### config.mk
export PLATFORM = ihp-sg13g2
export DESIGN_NAME = rom_port_arbiter
export DESIGN_NICKNAME = d
export VERILOG_FILES = /design/src/rtl/rom_ctrl_pkg.sv /design/src/rtl/load_align.sv /design/src/rtl/rom_port_arbiter.sv
export SDC_FILE = /design/constraint.sdc
export NUM_CORES = 1
export LEC_CHECK = 0
export ABC_AREA = 1
export BUFFER_PORTS_ARGS = -buffer_cell sg13g2_buf_1
export CORE_MARGIN = 17
export CORE_UTILIZATION = 43
export CTS_CLUSTER_SIZE = 8
export DETAILED_ROUTE_END_ITERATION = 10
export GPL_ROUTABILITY_DRIVEN = 0
export PLACE_DENSITY_LB_ADDON = 0.2
export SYNTH_ARGS = -nofsm -noshare
export SYNTH_HDL_FRONTEND = slang
export SYNTH_SLANG_ARGS = --single-unit
### constraint.sdc
create_clock -name clk -period 2.15 [get_ports clk]
set_clock_uncertainty 0.2 [all_clocks]
set_input_delay 0.645 -clock clk [delete_from_list [all_inputs] [get_ports clk]]
set_output_delay 0.645 -clock clk [all_outputs]
set_load 0.05 [all_outputs]
### src/rtl/rom_ctrl_pkg.sv
// Shared constants for the ROM port arbiter: load funct3 encodings,
// requester port indices and the default ROM address width.
package rom_ctrl_pkg;

  localparam int ADDR_W_DEFAULT = 12;

  localparam logic [2:0] F3_LB  = 3'b000;
  localparam logic [2:0] F3_LH  = 3'b001;
  localparam logic [2:0] F3_LW  = 3'b010;
  localparam logic [2:0] F3_LBU = 3'b100;
  localparam logic [2:0] F3_LHU = 3'b101;

  typedef enum logic {
    PORT_IF = 1'b0,
    PORT_LD = 1'b1
  } port_e;

endpackage

### src/rtl/load_align.sv
// Combinational byte/halfword lane extraction and sign/zero extension for
// RV32I loads; flags misaligned accesses and unsupported funct3 values.
module load_align
  import rom_ctrl_pkg::*;
#(
  parameter int XLEN = 32
) (
  input  logic [XLEN-1:0] word,
  input  logic [1:0]      lane,
  input  logic [2:0]      funct3,
  output logic [XLEN-1:0] data,
  output logic            err
);

  logic [7:0]  byte_val;
  logic [15:0] half_val;

  always_comb begin
    byte_val = word[{lane, 3'b000} +: 8];
    half_val = lane[1] ? word[31:16] : word[15:0];
    data     = '0;
    err      = 1'b0;
    case (funct3)
      F3_LB:  data = {{(XLEN-8){byte_val[7]}}, byte_val};
      F3_LBU: data = {{(XLEN-8){1'b0}}, byte_val};
      F3_LH: begin
        err  = lane[0];
        data = {{(XLEN-16){half_val[15]}}, half_val};
      end
      F3_LHU: begin
        err  = lane[0];
        data = {{(XLEN-16){1'b0}}, half_val};
      end
      F3_LW: begin
        err  = (lane != 2'b00);
        data = word;
      end
      default: err = 1'b1;
    endcase
    if (err) data = '0;
  end

endmodule

### src/rtl/rom_port_arbiter.sv
// Round-robin sharing of one combinational ROM read port between instruction
// fetch and the load unit, with registered, backpressured responses.
module rom_port_arbiter
  import rom_ctrl_pkg::*;
#(
  parameter int ADDR_W = ADDR_W_DEFAULT,
  parameter int XLEN   = 32
) (
  input  logic            clk,
  input  logic            rst_n,
  input  logic            if_req_valid,
  output logic            if_req_ready,
  input  logic [XLEN-1:0] if_req_addr,
  input  logic            if_flush,
  output logic            if_rsp_valid,
  input  logic            if_rsp_ready,
  output logic [XLEN-1:0] if_rsp_data,
  output logic            if_rsp_err,
  input  logic            ld_req_valid,
  output logic            ld_req_ready,
  input  logic [XLEN-1:0] ld_req_addr,
  input  logic [2:0]      ld_req_funct3,
  output logic            ld_rsp_valid,
  input  logic            ld_rsp_ready,
  output logic [XLEN-1:0] ld_rsp_data,
  output logic            ld_rsp_err,
  output logic [XLEN-1:0] rom_addr,
  input  logic [XLEN-1:0] rom_data
);

  // Handshake: a request transfers when req_valid && req_ready on a rising
  // edge; a response transfers when rsp_valid && rsp_ready. rsp_valid, once
  // set, holds data/err stable until consumed (or flushed, for IF).
  port_e           last_grant;
  logic            if_slot_free, ld_slot_free;
  logic            if_elig, ld_elig;
  logic            grant_if, grant_ld;
  logic            if_err_next;
  logic            ld_range_err, ld_align_err, ld_err_next;
  logic [XLEN-1:0] if_data_next, ld_data_next, ld_align_data;

  // A slot being consumed this cycle may be refilled in the same cycle.
  assign if_slot_free = !if_rsp_valid || if_rsp_ready;
  assign ld_slot_free = !ld_rsp_valid || ld_rsp_ready;
  assign if_elig      = if_req_valid && if_slot_free && !if_flush;
  assign ld_elig      = ld_req_valid && ld_slot_free;

  assign grant_if     = if_elig && (!ld_elig || last_grant == PORT_LD);
  assign grant_ld     = ld_elig && !grant_if;
  assign if_req_ready = grant_if;
  assign ld_req_ready = grant_ld;

  always_comb begin
    rom_addr = '0;
    if (grant_if)      rom_addr = {if_req_addr[XLEN-1:2], 2'b00};
    else if (grant_ld) rom_addr = {ld_req_addr[XLEN-1:2], 2'b00};
  end

  assign if_err_next  = (if_req_addr[1:0] != 2'b00) || (|if_req_addr[XLEN-1:ADDR_W]);
  assign if_data_next = if_err_next ? '0 : rom_data;

  load_align #(.XLEN(XLEN)) u_load_align (
    .word   (rom_data),
    .lane   (ld_req_addr[1:0]),
    .funct3 (ld_req_funct3),
    .data   (ld_align_data),
    .err    (ld_align_err)
  );

  assign ld_range_err = |ld_req_addr[XLEN-1:ADDR_W];
  assign ld_err_next  = ld_align_err || ld_range_err;
  assign ld_data_next = ld_err_next ? '0 : ld_align_data;

  always_ff @(posedge clk or negedge rst_n) begin
    if (!rst_n) begin
      last_grant   <= PORT_LD;
      if_rsp_valid <= 1'b0;
      if_rsp_data  <= '0;
      if_rsp_err   <= 1'b0;
      ld_rsp_valid <= 1'b0;
      ld_rsp_data  <= '0;
      ld_rsp_err   <= 1'b0;
    end else begin
      if (grant_if)      last_grant <= PORT_IF;
      else if (grant_ld) last_grant <= PORT_LD;

      // Flush drops any unconsumed fetch; grant_if is already low here.
      if (if_flush) begin
        if_rsp_valid <= 1'b0;
      end else if (grant_if) begin
        if_rsp_valid <= 1'b1;
        if_rsp_data  <= if_data_next;
        if_rsp_err   <= if_err_next;
      end else if (if_rsp_ready) begin
        if_rsp_valid <= 1'b0;
      end

      if (grant_ld) begin
        ld_rsp_valid <= 1'b1;
        ld_rsp_data  <= ld_data_next;
        ld_rsp_err   <= ld_err_next;
      end else if (ld_rsp_ready) begin
        ld_rsp_valid <= 1'b0;
      end
    end
  end

endmodule
### ihp-sg13g2_excerpts/config.mk
# Some lines of ihp-sg13g2/config.mk
# A value set with ?= is a default, which the design's own settings replace.
export DONT_USE_CELLS += \
sg13g2_lgcp_1 \
sg13g2_sighold \
sg13g2_slgcp_1 \
sg13g2_dfrbp_2
export CORE_MARGIN ?= 17.5
export PLACE_DENSITY ?= 0.65
export MIN_ROUTING_LAYER    ?= Metal2
export MAX_ROUTING_LAYER    ?= Metal5
### ihp-sg13g2_excerpts/tech.lef
# Some lines of ihp-sg13g2/lef/sg13g2_tech.lef
LAYER Metal1
  TYPE ROUTING ;
  DIRECTION HORIZONTAL ;
  PITCH 0.42 ;
  WIDTH 0.16 ;
END Metal1
LAYER Metal2
  TYPE ROUTING ;
  DIRECTION VERTICAL ;
  PITCH 0.48 ;
  WIDTH 0.20 ;
END Metal2
LAYER Metal3
  TYPE ROUTING ;
  DIRECTION HORIZONTAL ;
  PITCH 0.42 ;
  WIDTH 0.20 ;
END Metal3
LAYER Metal4
  TYPE ROUTING ;
  DIRECTION VERTICAL ;
  PITCH 0.48 ;
  WIDTH 0.20 ;
END Metal4
LAYER Metal5
  TYPE ROUTING ;
  DIRECTION HORIZONTAL ;
  PITCH 0.42 ;
  WIDTH 0.20 ;
END Metal5
# Some lines of ihp-sg13g2/lef/sg13g2_stdcell.lef
SITE CoreSite
  CLASS CORE ;
  SIZE 0.48 BY 3.78 ;
END CoreSite
### ihp-sg13g2_excerpts/setRC.tcl
# Some lines of ihp-sg13g2/setRC.tcl
# Resistance in kohm and capacitance in pF, per um of wire. Final timing uses extracted values instead.
set_layer_rc -layer Metal2 -resistance 2.53519E-03 -capacitance 1.69121E-04
set_layer_rc -layer Metal3 -resistance 1.54329E-03 -capacitance 1.82832E-04
set_layer_rc -layer Metal4 -resistance 6.31424E-04 -capacitance 1.66454E-04
set_layer_rc -layer Metal5 -resistance 6.84051E-04 -capacitance 8.57431E-05
set_wire_rc -signal -resistance 2.07259E-03 -capacitance 1.73072E-04
set_wire_rc -clock -resistance 2.48603E-03 -capacitance 1.44812E-04
### ihp-sg13g2_excerpts/cells.lib
/* An excerpt, not the whole library; the values are those that the flow read. Cells: for some kinds
   of gate, the type with the most instances after synthesis of run 1. It also covers part of the
   worst setup path after synthesis of run 1. Some of that path's arcs have their delay table, with
   only the index points near the path's slews and loads. Everything else is left out. */
/* ihp-sg13g2/lib/sg13g2_stdcell_typ_1p20V_25C.lib */
library (sg13g2_stdcell_typ_1p20V_25C) {
  delay_model : table_lookup;
  capacitive_load_unit (1,pf);
  leakage_power_unit : "1pW";
  time_unit : "1ns";
  voltage_unit : "1V";
  nom_temperature : 25;
  nom_voltage : 1.2;
  operating_conditions (sg13g2_stdcell_typ_1p20V_25C) {
    process : 1;
    temperature : 25;
    voltage : 1.2;
  }
  lu_table_template (TIMING_DELAY_7x7ds1) {
    variable_1 : input_net_transition;
    variable_2 : total_output_net_capacitance;
  }
  cell (sg13g2_buf_1) {
    area : 7.2576;
    pin (X) {
      direction : "output";
      function : "A";
      timing () {
        related_pin : "A";
        timing_sense : positive_unate;
        timing_type : combinational;
        cell_fall (TIMING_DELAY_7x7ds1) {
          index_1 ("0.0186, 0.0966, 0.174");
          index_2 ("0.039, 0.0648, 0.108, 0.18");
          values ( \
            "0.142774, 0.200168, 0.296146, 0.455843", \
            "0.177085, 0.234525, 0.330515, 0.491617", \
            "0.198522, 0.256115, 0.352066, 0.511884" \
          );
        }
      }
    }
    pin (A) {
      direction : "input";
      capacitance : 0.00226339;
      rise_capacitance : 0.00229273;
      fall_capacitance : 0.00223405;
    }
  }
  cell (sg13g2_dfrbpq_1) {
    area : 48.9888;
    cell_leakage_power : 510.516;
    pin (Q) {
      direction : "output";
      function : "IQ";
    }
    pin (CLK) {
      direction : "input";
      capacitance : 0.00276968;
      rise_capacitance : 0.00296935;
      fall_capacitance : 0.00253673;
    }
    pin (D) {
      direction : "input";
      capacitance : 0.00141962;
      rise_capacitance : 0.00140953;
      fall_capacitance : 0.00142972;
    }
    pin (RESET_B) {
      direction : "input";
      capacitance : 0.00508666;
      rise_capacitance : 0.00509659;
      fall_capacitance : 0.00507838;
    }
    ff (IQ,IQN) {
      clear : "RESET_B'";
      clocked_on : "CLK";
      next_state : "D";
    }
  }
  cell (sg13g2_inv_1) {
    area : 5.4432;
    cell_leakage_power : 63.0032;
    pin (Y) {
      direction : "output";
      function : "!(A)";
    }
    pin (A) {
      direction : "input";
      capacitance : 0.00286745;
      rise_capacitance : 0.0029192;
      fall_capacitance : 0.00281571;
    }
  }
  cell (sg13g2_nand2_1) {
    area : 7.2576;
    cell_leakage_power : 81.2456;
    pin (Y) {
      direction : "output";
      function : "!(A*B)";
    }
    pin (A) {
      direction : "input";
      capacitance : 0.00288593;
      rise_capacitance : 0.00292764;
      fall_capacitance : 0.00284422;
    }
    pin (B) {
      direction : "input";
      capacitance : 0.00297812;
      rise_capacitance : 0.00309603;
      fall_capacitance : 0.0028602;
    }
  }
  cell (sg13g2_nand2_2) {
    area : 10.8864;
    pin (Y) {
      direction : "output";
      function : "!(A*B)";
      timing () {
        related_pin : "A";
        timing_sense : negative_unate;
        timing_type : combinational;
        cell_fall (TIMING_DELAY_7x7ds1) {
          index_1 ("0.0186, 0.0966");
          index_2 ("0.001, 0.0468");
          values ( \
            "0.027759, 0.128487", \
            "0.0486642, 0.169885" \
          );
        }
      }
    }
    pin (A) {
      direction : "input";
      capacitance : 0.00559162;
      rise_capacitance : 0.00568422;
      fall_capacitance : 0.00549903;
    }
    pin (B) {
      direction : "input";
      capacitance : 0.00571313;
      rise_capacitance : 0.00595231;
      fall_capacitance : 0.00547395;
    }
  }
  cell (sg13g2_nor2_1) {
    area : 7.2576;
    cell_leakage_power : 82.9235;
    pin (Y) {
      direction : "output";
      function : "!(A+B)";
    }
    pin (A) {
      direction : "input";
      capacitance : 0.00304068;
      rise_capacitance : 0.00301218;
      fall_capacitance : 0.00306918;
    }
    pin (B) {
      direction : "input";
      capacitance : 0.00291906;
      rise_capacitance : 0.00299277;
      fall_capacitance : 0.00284534;
    }
  }
  cell (sg13g2_nor2b_1) {
    area : 9.072;
    pin (Y) {
      direction : "output";
      function : "!(A+!B_N)";
      timing () {
        related_pin : "B_N";
        timing_sense : positive_unate;
        timing_type : combinational;
        cell_rise (TIMING_DELAY_7x7ds1) {
          index_1 ("0.0186, 0.0966");
          index_2 ("0.001, 0.0234");
          values ( \
            "0.0718906, 0.203199", \
            "0.105429, 0.236985" \
          );
        }
      }
    }
    pin (A) {
      direction : "input";
      capacitance : 0.00292348;
      rise_capacitance : 0.00299738;
      fall_capacitance : 0.00284958;
    }
    pin (B_N) {
      direction : "input";
      capacitance : 0.00226593;
      rise_capacitance : 0.00229613;
      fall_capacitance : 0.00223574;
    }
  }
  cell (sg13g2_o21ai_1) {
    area : 9.072;
    cell_leakage_power : 126.64;
    pin (Y) {
      direction : "output";
      function : "!((A1+A2)*B1)";
      timing () {
        related_pin : "A2";
        timing_sense : negative_unate;
        timing_type : combinational;
        cell_rise (TIMING_DELAY_7x7ds1) {
          index_1 ("0.0186, 0.0966");
          index_2 ("0.001, 0.0234");
          values ( \
            "0.0584838, 0.216364", \
            "0.0878974, 0.251992" \
          );
        }
      }
    }
    pin (A1) {
      direction : "input";
      capacitance : 0.00337155;
      rise_capacitance : 0.00346418;
      fall_capacitance : 0.00327892;
    }
    pin (A2) {
      direction : "input";
      capacitance : 0.0033406;
      rise_capacitance : 0.00352754;
      fall_capacitance : 0.00315366;
    }
    pin (B1) {
      direction : "input";
      capacitance : 0.00320963;
      rise_capacitance : 0.00329962;
      fall_capacitance : 0.00311964;
    }
  }
}
Yosys cells after proc, flatten, opt, wreduce, memory -nomap -nowiden
Cells that the tools add are included.
Widths: inputs -> output; s select.
Storage, ports and cells
  register bits: 69
  input port bits: 106
  output and inout port bits: 102
  word-level logic and storage cells: 54
Operators by class
  equal/unequal tests: 4
  shift-type cells: 1
  mux-type cells: 15
  bitwise logic cells: 1
  reductions and logical operators: 26
Operators with widths (number)
  $mux 32: 5
  $pmux 32 s5: 1
  $reduce_or 20->1: 2
  $shiftx 32x6->8: 1
  $mux 16: 1
  $reduce_bool 2->1: 4
  $mux 1: 7
  $eq 3x3->1 const B: 2
  $logic_and 1x1->1: 5
  $logic_not 1->1: 5
  $logic_or 1x1->1: 5
  $reduce_or 2->1: 2
  $eq 3x1->1 const B: 1
  $eq 3x2->1 const B: 1
  $logic_not 3->1: 1
  $pmux 1 s3: 1
  $reduce_bool 3->1: 1
  $reduce_and 2->1: 1
  $not 1->1: 1

Logic depth before layout (Yosys ltp)
Gate-level depths: netlist of run 1.
  depth in word-level cells: 10
  depth in mapped cells: 11
  gate-level depth less buffers: 9

Modules after synthesis
Synthesis of run 1 repeated with hierarchy kept, for this count alone.
Second synthesis, totals
  cell total of the unflattened synthesis: 618
  area, all modules: 8654.4 sq um
By module, submodules not included
  rom_port_arbiter: instances 1, cells an instance 475, area an instance 7353.8 sq um, seq. area each 3380.2 sq um
  load_align: instances 1, cells an instance 143, area an instance 1300.6 sq um, seq. area each 0.0 sq um

Worst setup path after synthesis of run 1
OpenSTA, ideal clock, no wires.
  path type: in2out
  start: input if_req_valid
  end: output rom_addr[15]
  data arrival time: 1.607 ns
  data required time: 1.305 ns
  setup slack: -0.302 ns
  stages on the path: 8
  path buffers: 2
  path through: nor2b_1 > nand2_2 > o21ai_1 > buf_4 > inv_1 > buf_1 > nand2_1 > o21ai_1
On the way
  longest elaborated chain between the ends: 7
RTL lines
  start: declaration: line rom_port_arbiter.sv:11  | input logic if_req_valid,
  $logic_and 1x1->1 (2 in series): line rom_port_arbiter.sv:45  | assign if_elig = if_req_valid && if_slot_free && !if_flush;
  $logic_and 1x1->1: line rom_port_arbiter.sv:48  | assign grant_if = if_elig && (!ld_elig || last_grant == PORT_LD);
  $logic_not 1->1: line rom_port_arbiter.sv:49  | assign grant_ld = ld_elig && !grant_if;
  $logic_and 1x1->1: line rom_port_arbiter.sv:49
  via ld_req_ready: line rom_port_arbiter.sv:20  | output logic ld_req_ready,
  $mux 32: line rom_port_arbiter.sv:56  | else if (grant_ld) rom_addr = {ld_req_addr[XLEN-1:2], 2'b00};
  $mux 32: line rom_port_arbiter.sv:55  | if (grant_if) rom_addr = {if_req_addr[XLEN-1:2], 2'b00};
  end: declaration: line rom_port_arbiter.sv:27  | output logic [XLEN-1:0] rom_addr,
The timed path passes the listed nets, and every way through them passes these cells.

Worst setup path after layout of run 1
  start: input if_req_valid
  end: output rom_addr[15]
On the way
  longest elaborated chain between the ends: 7
RTL lines (line)
  $logic_and 1x1->1 * (2 in series): rom_port_arbiter.sv:45
  $logic_and 1x1->1 *: rom_port_arbiter.sv:48
  $logic_not 1->1: rom_port_arbiter.sv:49
  $logic_and 1x1->1: rom_port_arbiter.sv:49
  $mux 32: rom_port_arbiter.sv:56
  $mux 32 *: rom_port_arbiter.sv:55
Mark *: on every way between the ends. The rest lies on a longest branch, timed or not.

Use of the excerpt's cells after synthesis of run 1
Instances and area
  nand2_1: number 223, area 1618.4 sq um
  dfrbpq_1: number 69, area 3380.2 sq um
  inv_1: number 54, area 293.9 sq um
  o21ai_1: number 44, area 399.2 sq um
  nand2_2: number 34, area 370.1 sq um
  nor2_1: number 21, area 152.4 sq um
  buf_1: number 16, area 116.1 sq um
  nor2b_1: number 6, area 54.4 sq um
  types not in the excerpt (17): number 111, area 1148.1 sq um
  total: number 578, area 7532.9 sq um

Worst setup path after synthesis of run 1, arc by arc
OpenSTA, ideal clock, no wires.
Start of the path
  path type: in2out
  arrival at the input port: 0.6450 ns
Arcs
  nor2b_1: timing arc B_N -> Y, transitions rise -> rise, input transition 0.0000 ns, fanout 1, load 0.0057 pF, arc delay 0.0913 ns, output arrival 0.7363 ns
  nand2_2: timing arc A -> Y, transitions rise -> fall, input transition 0.0653 ns, fanout 2, load 0.0060 pF, arc delay 0.0525 ns, output arrival 0.7889 ns
  o21ai_1: timing arc A2 -> Y, transitions fall -> rise, input transition 0.0388 ns, fanout 1, load 0.0039 pF, arc delay 0.0865 ns, output arrival 0.8753 ns
  buf_4: timing arc A -> X, transitions rise -> rise, input transition 0.0774 ns, fanout 10, load 0.0289 pF, arc delay 0.1254 ns, output arrival 1.0007 ns
  inv_1: timing arc A -> Y, transitions rise -> fall, input transition 0.0476 ns, fanout 3, load 0.0079 pF, arc delay 0.0464 ns, output arrival 1.0471 ns
  buf_1: timing arc A -> X, transitions fall -> fall, input transition 0.0357 ns, fanout 10, load 0.0753 pF, arc delay 0.2311 ns, output arrival 1.2782 ns
  nand2_1: timing arc A -> Y, transitions fall -> rise, input transition 0.2356 ns, fanout 1, load 0.0033 pF, arc delay 0.0722 ns, output arrival 1.3503 ns
  o21ai_1: timing arc B1 -> Y, transitions rise -> fall, input transition 0.0613 ns, fanout 1, load 0.0500 pF, arc delay 0.2571 ns, output arrival 1.6075 ns
End of the path
  data arrival time: 1.6075 ns
  data required time: 1.3050 ns
  setup slack: -0.3025 ns

==> key figures, run 1 <==
Outcome
  • Outcome: complete, but fails checks
  • Failing checks: fanout limit, setup timing

Cells and area
  • Diodes inserted: 0
  • Filler cell count: 944
  • Final core occ: a little over 60%
  • P&R area growth vs syn: 40.00%
  • Share of post-route cells with drive strength above 1: 15.00%
  • Number of nets in the layout: 957

STA
  • Crit share post-route: 108.9%
  • Hold Violations, Final: 0
  • Slew @ Worst Pin: 0.2514 ns
  • Fmax: 0.4273 GHz
  • Max Slew Vio Count: 0
  • Fin crit period: 2.340 ns
  • RSZ-0062 raised after global routing: true
  • Finish-stage setup viols: 31
  • Max-slew headroom: 89.97%
  • Final worst setup slack: -0.1903 ns
  • Setup TNS Final: -4.808 ns
  • Number of max-fanout violations in the final report: 1

Setup path
  • Crit. End Element: output pin
  • CP Data Arrival Time: around 1.5 ns
  • Worst path max stage delay: 0.15 ns
  • Worst path slowest cell: buf_2
  • Cell Chain, Critical Path: buf_1 > nor2b_2 > nand2_2 > o21ai_1 > buf_2 > inv_4 > buf_8 > nand2_2 > o21ai_1 > buf_8
  • Cell family with most CP delay: buffers and inverters
  • Required @ worst endpoint: 1.30 ns
  • Crit Path Max Fanout: 5
  • Worst setup SP type: input pin
  • Kind of critical path: in2out
  • WP buf/inv: 5

Clock network
  • Post-cts hold buffer count: 0
  • Root Buffer: buf_4
  • CTS Sinks: a little under 70
  • Num CTS Buffers: 17
  • Clk buf depth: 2
  • TritonCTS clock tree: built
  • CTS clk-pin slew, worst paths: 0.03 ns
  • Clock latency on the worst-skew pair: 0.33 ns
  • H-tree levels: 4

Power and ir drop
  • Pwr Density: 307.0 nW/um^2
  • Max VDD drop: about 15 mV
  • Leak: 468.8 nW
  • Design Power: 3.238 mW

Floorplan
  • Rows: 34
  • CORE AREA: 16960 um^2
  • TAP cells: 0
  • Starting Density: 44.41%
  • Die area: 27680 um^2
  • # IOs: 208
  • DIE WIDTH: roughly 170 um
  • Chip Height: approximately 170 um

GRT
  • Largest net degree at the start of global routing: 17
  • Total GRT Usage: 10.75%
  • Initial antenna violation count: 0
  • Vias in the first global route: between 4000 and 5000
  • Global-route wire length before repair: 33.60 mm
  • Gr ovfl total: 0

Routing
  • DRC: 0
  • Post-DR wirelength/cell: ~25 um
  • Post-route ant nets: 0
  • Iter 0 DRT Violations: 265
  • Final wirelength: roughly 22 mm
  • Routed vias/inst: 5.380
  • Drt pass-1 iters: 4
  • Vias: roughly 4600

Logic synthesis
  • Top-count cell post-synth: nand2_1
  • Yosys Warn Count: 1
  • Avg Cell Area, Syn: 13.03 um^2
  • Unique masters post-synth: 25
  • Post-synth top cells: nand2_1 (223), dfrbpq_1 (69), inv_1 (54)
  • Seq cells post-synth: 69
  • Seq/Total Area, Yosys: 44.87%
  • Post-synth top area cell: dfrbpq_1
  • Main synth FF type: dfrbpq_1
  • Main area contributors after synthesis: dfrbpq_1 (45%), nand2_1 (21%), nand3_1 (6.4%)
  • Area fraction of the dominant cell type after synthesis: 44.87%
  • Cells after synthesis: 578
  • Mapped cell area: 7533 um^2

Placement
  • Port bufs: 205
  • Post-DP HPWL: between 15 and 20 mm

Hold path
  • Worst hold-check path type: reg2reg

Flow run
  • # Max-Cap Violations: 0
repair_timing:
action,4_1_cts,5_1_grt
gates resized for setup,13,9
pin swaps,1,1
setup buffers,3,2
setup endpoints to repair,32,32
per-layer routing:
metal   global-route usage [%]  routed length [um]  up-vias
Metal3                   16.16                9400      121
Metal4                  0.6403                 856        0
Metal1                       -                   -     2414
Metal5                       0                   0        -
Metal2                   27.71               11600     2092
registers in the layout, indices dropped and copies added (netlist names):
| register | count |
|---|---|
| if_rsp_data | 32 |
| if_rsp_valid | 1 |
| ld_rsp_err | 1 |
| ld_rsp_valid | 1 |
| last_grant | 1 |
| ld_rsp_data | 32 |
| if_rsp_err | 1 |
layout make-up:
cell class / instances / area, um^2 / share of cell area (%)
multi-input cells: 418 / 3518 / 33.36
clock inverters: 11 / 59.88 / 0.5677
repair buffers: 288 / 2867 / 27.18
clock buffers: 17 / 391.9 / 3.716
inverters: 55 / 315.7 / 2.993
tie cells: 2 / 14.52 / 0.1376
flip-flops and latches: 69 / 3380 / 32.05
final timing paths:
kind | start | end | slack (ns) | cells after the start
worst max register to register | ld_rsp_valid$_DFFE_PN0P_ | if_rsp_data[3]$_DFFE_PN0P_ | 0.50 | 9
worst max-delay path | if_req_valid | rom_addr[15] | -0.19 | 10
max in group asynchronous | rst_n | ld_rsp_err$_DFFE_PN0P_ | 0.89 | 3
min in group asynchronous | rst_n | ld_rsp_data[7]$_DFFE_PN0P_ | 0.40 | 1
worst min-delay path | ld_rsp_data[26]$_DFFE_PN0P_ | ld_rsp_data[26]$_DFFE_PN0P_ | 0.09 | 2
worst min register to register | ld_rsp_data[26]$_DFFE_PN0P_ | ld_rsp_data[26]$_DFFE_PN0P_ | 0.09 | 2
power breakdown:
part	internal [mW]	switching (mW)
Clock	0.575	0.372
Sequential	1.74	0.00380
Combinational	0.225	0.325
Total	2.54	0.700
placed cells by master, fill, tap and decap left out:
| cell type | synthesis | routed |
|---|---|---|
| a21o_1 | 1 | 1 |
| a21oi_1 | 8 | 7 |
| a21oi_2 | 2 | 3 |
| a22oi_1 | 12 | 12 |
| and2_1 | 2 | 2 |
| buf_1 | 16 | 232 |
| buf_2 | 11 | 7 |
| buf_4 | 4 | 5 |
| buf_8 | 4 | 61 |
| dfrbpq_1 | 69 | 69 |
| inv_1 | 54 | 63 |
| inv_4 | 1 | 3 |
| nand2_1 | 223 | 213 |
| nand2_2 | 34 | 44 |
| nand2b_1 | 4 | 4 |
| nand2b_2 | 1 | 1 |
| nand3_1 | 53 | 53 |
| nor2_1 | 21 | 21 |
| nor2_2 | 2 | 2 |
| nor2b_1 | 6 | 5 |
| nor2b_2 | 0 | 1 |
| nor3_1 | 2 | 2 |
| nor3_2 | 2 | 2 |
| nor4_1 | 1 | 1 |
| o21ai_1 | 44 | 44 |
| tielo | 1 | 2 |
stage by stage:
| stage | instance area, um^2 | std cells | setup WS, ns | hold WS, ns |
|---|---|---|---|---|
| 4_1_cts | 10500 | 859 | -0.1567 | 0.09283 |
| 6_report | 10550 | 860 | -0.1903 | 0.08893 |
| 2_1_floorplan | 7633 | 579 | -0.1544 | 0.09916 |
| 5_1_grt | 10550 | 860 | -0.2470 | 0.1042 |
| 3_3_place_gp | 9939 | 829 | -0.1421 | 0.07491 |
| 3_5_place_dp | 9939 | 829 | -0.1725 | 0.08249 |
worst reg2reg max path, delay by kind of cell (launching register included):
| family | cells | stage delay (ns) |
|---|---|---|
| buffers and inverters | 5 | 0.73 |
| and+or+nand+nor | 2 | 0.22 |
| DFF | 1 | 0.21 |
| AOI/OAI and AO/OA | 2 | 0.18 |
kinds of logic after synthesis:
| group | count (synthesis) | synth area share [%] |
|---|---|---|
| compound gates | 67 | 8.545 |
| flops | 69 | 44.87 |
| simple gates | 351 | 37.55 |
| other cells | 1 | 0.09634 |
| buf+inv | 90 | 8.936 |
Note: power is estimated with default switching activity, not from simulation.
==> inputs of run 2 (changes only) <==
--- a/config.mk
+++ b/config.mk
@@ -8,7 +8,7 @@
 export ABC_AREA = 1
 export BUFFER_PORTS_ARGS = -buffer_cell sg13g2_buf_1
 export CORE_MARGIN = 17
-export CORE_UTILIZATION = 43
+export CORE_UTILIZATION = 49
 export CTS_CLUSTER_SIZE = 8
 export DETAILED_ROUTE_END_ITERATION = 10
 export GPL_ROUTABILITY_DRIVEN = 0
==> run 2 against run 1 <==
  * The run still ends with fanout limit, setup timing unresolved
  * Final area about the same
  * Combinational power increased by 1%
  * Die area fell by 9.8%
  * Sequential power about the same
  * Routed wire length shrank 1.1%
  * Critical path depth unchanged
  * Cell count rose by 0.35%
  * Worst hold slack improved by 0.00089 ns
  * Utilization is 8.5 points higher
  * Non-clock buffer count increased by 3
  * Critical endpoint is now rom_addr[27]
==> key figures, run 2 (synthesis gave the netlist of run 1 again) <==
Outcome
  • Outcome: complete, but fails checks
  • Failing checks: fanout limit, setup timing

Setup path
  • Crit. End Element: output pin
  • Number of cells on the worst reg-to-reg path: 17
  • Worst path max stage delay: roughly 0.14 ns
  • R2r setup slk: ~0.37 ns
  • Required @ worst endpoint: 1.30 ns
  • Crit Path Max Fanout: 7
  • Cell family with most CP delay: buffers and inverters
  • WP buf/inv: 6
  • Kind of critical path: in2out
  • Worst path slowest cell: o21ai_1
  • Reg-to-Reg End: if_rsp_data[5]$_DFFE_PN0P_
  • Worst setup SP type: input pin
  • CP Data Arrival Time: 1.48 ns
  • Cell Chain, Critical Path: buf_1 > nor2b_2 > nand2_2 > buf_1 > a21oi_2 > buf_8 > inv_4 > buf_4 > o21ai_1 > buf_8
  • Worst reg2reg path startpoint: if_rsp_valid$_DFFE_PN0P_

STA
  • Crit share post-route: 108.4%
  • Number of max-fanout violations in the final report: 1
  • Finish-stage setup viols: 32
  • Fin crit period: 2.330 ns
  • Setup TNS Final: -4.473 ns
  • RSZ-0062 raised after global routing: true
  • Fmax: 0.4293 GHz
  • Max Slew Vio Count: 0
  • Hold Violations, Final: 0
  • Slew @ Worst Pin: 0.2800 ns
  • Final worst setup slack: -0.1795 ns
  • Max-slew headroom: 88.83%

Power and ir drop
  • Design Power: ~3.2 mW
  • Max VDD drop: 10.22 mV
  • Pwr Density: 308.1 nW/um^2
  • Leak: roughly 340 nW

Floorplan
  • CORE AREA: 14920 um^2
  • Chip Height: 158.0 um
  • TAP cells: 0
  • # IOs: 208
  • Die area: 24960 um^2
  • Rows: 32
  • DIE WIDTH: 158.0 um
  • Starting Density: 50.49%

GRT
  • Gr ovfl total: 0
  • Vias in the first global route: 4694
  • Largest net degree at the start of global routing: 17
  • Global-route wire length before repair: roughly 33 mm
  • Initial antenna violation count: 0
  • Total GRT Usage: a little under an eighth

Routing
  • DRC: 0
  • Post-route ant nets: 0
  • Drt pass-1 iters: 5
  • WL Metal3: 9.019 mm
  • Vias: 4715
  • Routed vias/inst: 5.463
  • Highest metal used: Metal4
  • Post-DR wirelength/cell: 25.06 um
  • Metal4 wire length: 857 um
  • Final wirelength: roughly 22 mm
  • Iter 0 DRT Violations: between 200 and 250
  • Wire length on Metal2: 11.75 mm

Clock network
  • Clock latency on the worst-skew pair: 0.33 ns
  • TritonCTS clock tree: built
  • H-tree levels: 4
  • CTS clk-pin slew, worst paths: 0.03 ns
  • Root Buffer: buf_4
  • Clk buf depth: 2
  • CTS Sinks: roughly 70
  • Num CTS Buffers: 17

Placement
  • Post-Place Worst Slack: -0.1826 ns
  • Post-DP HPWL: approximately 18 mm
  • Port bufs: 205

Cells and area
  • Number of nets in the layout: 960
  • Share of post-route cells with drive strength above 1: 14.95%
  • P&R area growth vs syn: 39.91%
  • Diodes inserted: 0
  • Most frequent cells in the layout: buf_1 (233), nand2_1 (215), dfrbpq_1 (69), inv_1 (63), buf_8 (57)
  • Storage element area: 3380 um^2
  • Area of the multi-input gates: 3511 um^2
  • Registers with the most flip-flops: if_rsp_data: 32 flops, ld_rsp_data: 32 flops
  • Final core occ: between 70% and 80%
  • Most common cell after layout, fill and taps aside: buf_1
  • Filler cell count: 789

Hold path
  • Worst hold-check path type: reg2reg
  • Worst hold endpoint: ld_rsp_data[6]$_DFFE_PN0P_
  • Worst hold stages: 2
  • Hold Crit Start: ld_rsp_data[6]$_DFFE_PN0P_

Flow run
  • # Max-Cap Violations: 0
==> run 2: changes by cell type in the layout (fill, tap and decap cells not counted) <==
cell	previous run	this run
buf_8	61	57
buf_1	232	233
nand2_1	213	215
nand2_2	44	42
buf_4	5	11
==> run 2: cell type report <==
type                    instances  area share, %
clock buffers                  17          3.718
clock inverters                11         0.5681
inverters                      55          2.995
multi-input cells             418          33.31
flip-flops and latches         69          32.07
tie cells                       2         0.1377
repair buffers                291          27.20
==> run 2: stage by stage <==
step                      hold WS (ns)  std cells  cell area, um^2
final                          0.08982        863            10540
after global routing            0.1097        863            10540
after CTS                      0.09251        863            10470
after detailed placement       0.08143        823             9859
after global placement         0.08107        823             9859
after floorplan                0.09916        579             7633
==> run 2: how the worst max path moves through the flow <==
stage	endpoint	cells after the start	start
after detailed placement	rom_addr[16]	8	if_req_valid
after floorplan	rom_addr[10]	6	if_rsp_ready
after global placement	rom_addr[19]	8	if_req_valid
final	rom_addr[27]	10	if_req_valid
after CTS	rom_addr[22]	10	if_req_valid
after global routing	rom_addr[18]	10	if_req_valid
==> run 2: per-layer routing <==
| metal | GRT usage [%] | up-vias |
|---|---|---|
| Metal1 | - | 2431 |
| Metal2 | 31.67 | 2138 |
| Metal3 | 17.51 | 146 |
| Metal4 | 0.05518 | 0 |
| Metal5 | 0 | - |
==> run 2: worst reg2reg max path: stages (launching register included) <==
cell,delay [ns]
dfrbpq_1,0.18
nand2b_2,0.04
nand2_2,0.06
buf_1,0.08
a21oi_2,0.07
buf_8,0.10
buf_1,0.08
buf_1,0.06
buf_1,0.07
buf_1,0.07
buf_1,0.06
buf_1,0.07
buf_1,0.07
buf_2,0.10
buf_8,0.09
buf_4,0.11
nand3_1,0.10
nand2_1,0.06
==> run 2: repair_timing <==
item,in CTS,in global routing
setup buffers,12,4
hold buffers,0,0
hold endpoints to repair,0,0
gates resized for setup,12,12
setup endpoints to repair,32,46
pin swaps,2,4
==> run 2: where the power goes <==
part	internal [mW]	switching, mW
logic	0.232	0.326
clock network	0.575	0.373
registers	1.74	0.00355
==> inputs of run 3 (changes only) <==
--- a/config.mk
+++ b/config.mk
@@ -7,7 +7,7 @@
 export LEC_CHECK = 0
 export ABC_AREA = 1
 export BUFFER_PORTS_ARGS = -buffer_cell sg13g2_buf_1
-export CORE_MARGIN = 17
+export CORE_MARGIN = 20
 export CORE_UTILIZATION = 49
 export CTS_CLUSTER_SIZE = 8
 export DETAILED_ROUTE_END_ITERATION = 10
==> run 3 against run 2 <==
  * The run still ends with fanout limit, setup timing unresolved
  * Combinational power rose by 4.3%
  * Final area rose by 0.53%
  * Die area rose by 7.7%
  * Register-to-register slack improved by 0.12 ns
  * Clock power fell by 0.9%
  * Sequential cell count did not move
  * Largest cell class unchanged
  * Non-clock buffer count fell by 6
  * Fmax fell by 1.2%
  * Sequential power barely moved
  * Worst hold slack improved by 0.00082 ns
==> key figures, run 3 (synthesis gave the netlist of run 1 again) <==
GRT
  • Gr ovfl total: 0
  • Global-route wire length before repair: roughly 34 mm
  • Vias in the first global route: 4688
  • Largest net degree at the start of global routing: 17
  • Initial antenna violation count: 0
  • Total GRT Usage: ~11%

Floorplan
  • Die area: 26890 um^2
  • Starting Density: roughly 50%
  • Rows: 32
  • Chip Height: 164.0 um
  • DIE WIDTH: 164.0 um
  • CORE AREA: 14920 um^2
  • TAP cells: 0
  • # IOs: 208

Hold path
  • Worst hold endpoint: if_rsp_data[29]$_DFFE_PN0P_
  • Hold Crit Start: if_rsp_data[29]$_DFFE_PN0P_
  • Worst hold-check path type: reg2reg
  • Worst hold stages: 2

Clock network
  • CTS clk-pin slew, worst paths: 0.03 ns
  • H-tree levels: 4
  • TritonCTS clock tree: built
  • Root Buffer: buf_4
  • Clock latency on the worst-skew pair: 0.33 ns
  • Clk buf depth: 2
  • Num CTS Buffers: 17
  • CTS Sinks: 69

Setup path
  • CP Data Arrival Time: around 1.5 ns
  • Reg-to-Reg End: ld_rsp_data[30]$_DFFE_PN0P_
  • Required @ worst endpoint: 1.30 ns
  • Kind of critical path: in2out
  • Cell Chain, Critical Path: buf_1 > nor2b_2 > nand2_2 > o21ai_1 > buf_2 > inv_4 > buf_8 > nand2_1 > o21ai_1 > buf_8
  • Worst path slowest cell: buf_2
  • Worst path max stage delay: 0.15 ns
  • Worst reg2reg path startpoint: ld_rsp_valid$_DFFE_PN0P_
  • Number of cells on the worst reg-to-reg path: 11
  • Worst setup SP type: input pin
  • Crit Path Max Fanout: 6
  • Crit. End Element: output pin
  • R2r setup slk: 0.49 ns

Power and ir drop
  • Leak: 340.7 nW
  • Pwr Density: slightly above 300 nW/um^2
  • Design Power: around 3.3 mW
  • Max VDD drop: 8.144 mV

STA
  • Hold Violations, Final: 0
  • Fmax: 0.4243 GHz
  • Crit share post-route: 109.6%
  • Fin crit period: 2.357 ns
  • Max-slew headroom: ~89%
  • Slew @ Worst Pin: 0.2873 ns
  • Number of max-fanout violations in the final report: 1
  • Max Slew Vio Count: 0
  • RSZ-0062 raised after global routing: true
  • Final worst setup slack: -0.2067 ns
  • Finish-stage setup viols: 31

Cells and area
  • Number of nets in the layout: approximately 950
  • Finished Cell Area: 10600 um^2
  • Share of post-route cells with drive strength above 1: about 16%
  • Diodes inserted: 0
  • Most common cell after layout, fill and taps aside: buf_1
  • Final Non-Filler Cells: 857
  • Final core occ: 71.01%
  • Filler cell count: 768
  • Most frequent cells in the layout: buf_1 (229), nand2_1 (202), dfrbpq_1 (69), inv_1 (63), buf_8 (56)
  • P&R area growth vs syn: 40.66%
  • Registers with the most flip-flops: if_rsp_data: 32 flops, ld_rsp_data: 32 flops

Routing
  • Post-DR wirelength/cell: 26.81 um
  • Final wirelength: 22.97 mm
  • Post-route ant nets: 0
  • Iter 0 DRT Violations: 269
  • Routed vias/inst: 5.545
  • DRC: 0
  • Vias: roughly 4800
  • Drt pass-1 iters: 4

Outcome
  • Outcome: complete, but fails checks
  • Failing checks: fanout limit, setup timing

Placement
  • Placed insts: just over 800
  • Port bufs: 205
  • Post-DP HPWL: 19.06 mm
  • Dpl cell area: ~10000 um^2

Flow run
  • # Max-Cap Violations: 0
[run 3: cell count changes in the layout (fill, tap and decap cells not counted), sizes merged]
cell / change
buf: -6
[run 3: final cells by class]
cell class,count,area (um^2),share of cell area (%)
clock inverters,11,59.88,0.5651
tie cells,2,14.52,0.1370
clock buffers,17,391.9,3.699
multi-input cells,418,3558,33.58
repair buffers,285,2876,27.14
flip-flops and latches,69,3380,31.90
inverters,55,315.7,2.979
[run 3: stage by stage]
step,worst slack [ns],hold slack [ns],TNS [ns]
after floorplan,-0.1544,0.09916,-4.111
after global placement,-0.1624,0.08093,-4.497
after detailed placement,-0.1966,0.08227,-5.177
after CTS,-0.1966,0.09292,-4.797
after global routing,-0.2800,0.1041,-7.180
final,-0.2067,0.09064,-4.972
[run 3: worst max-delay path, delay by kind of cell]
family	cells	cell delay, ns
buffers and inverters	5	0.44
AND/OR/NAND/NOR	3	0.19
AO/OA/AOI/OAI	2	0.22
[run 3: routing by layer]
metal / global-route usage [%] / routed length [um] / share of wire, %
Metal5: 0 / 0 / 0
Metal3: 16.50 / 9460 / 41
Metal2: 30.30 / 12460 / 54
Metal4: 0.4801 / 1055 / 4.6
[run 3: report_power, final]
group	switching (mW)	internal, mW
Clock	0.364	0.576
Sequential	0.00349	1.74
Combinational	0.338	0.244
[run 3: how the worst max path moves through the flow]
| stage | start | endpoint | depth (start not counted) | slack, ns |
|---|---|---|---|---|
| 6_report | if_req_valid | rom_addr[30] | 10 | -0.21 |
| 4_1_cts | if_req_valid | rom_addr[28] | 10 | -0.20 |
| 2_1_floorplan | if_rsp_ready | rom_addr[10] | 6 | -0.15 |
| 5_1_grt | if_req_valid | rom_addr[30] | 10 | -0.28 |
| 3_5_place_dp | if_req_valid | rom_addr[20] | 8 | -0.20 |
| 3_3_place_gp | if_req_valid | rom_addr[15] | 10 | -0.16 |
[run 3: what timing repair did]
item	in CTS	in global routing
pin swaps	2	3
endpoints found under the hold margin	0	0
hold buffers	0	0
setup endpoints to repair	32	32
gates resized for setup	17	23
setup buffers	5	3
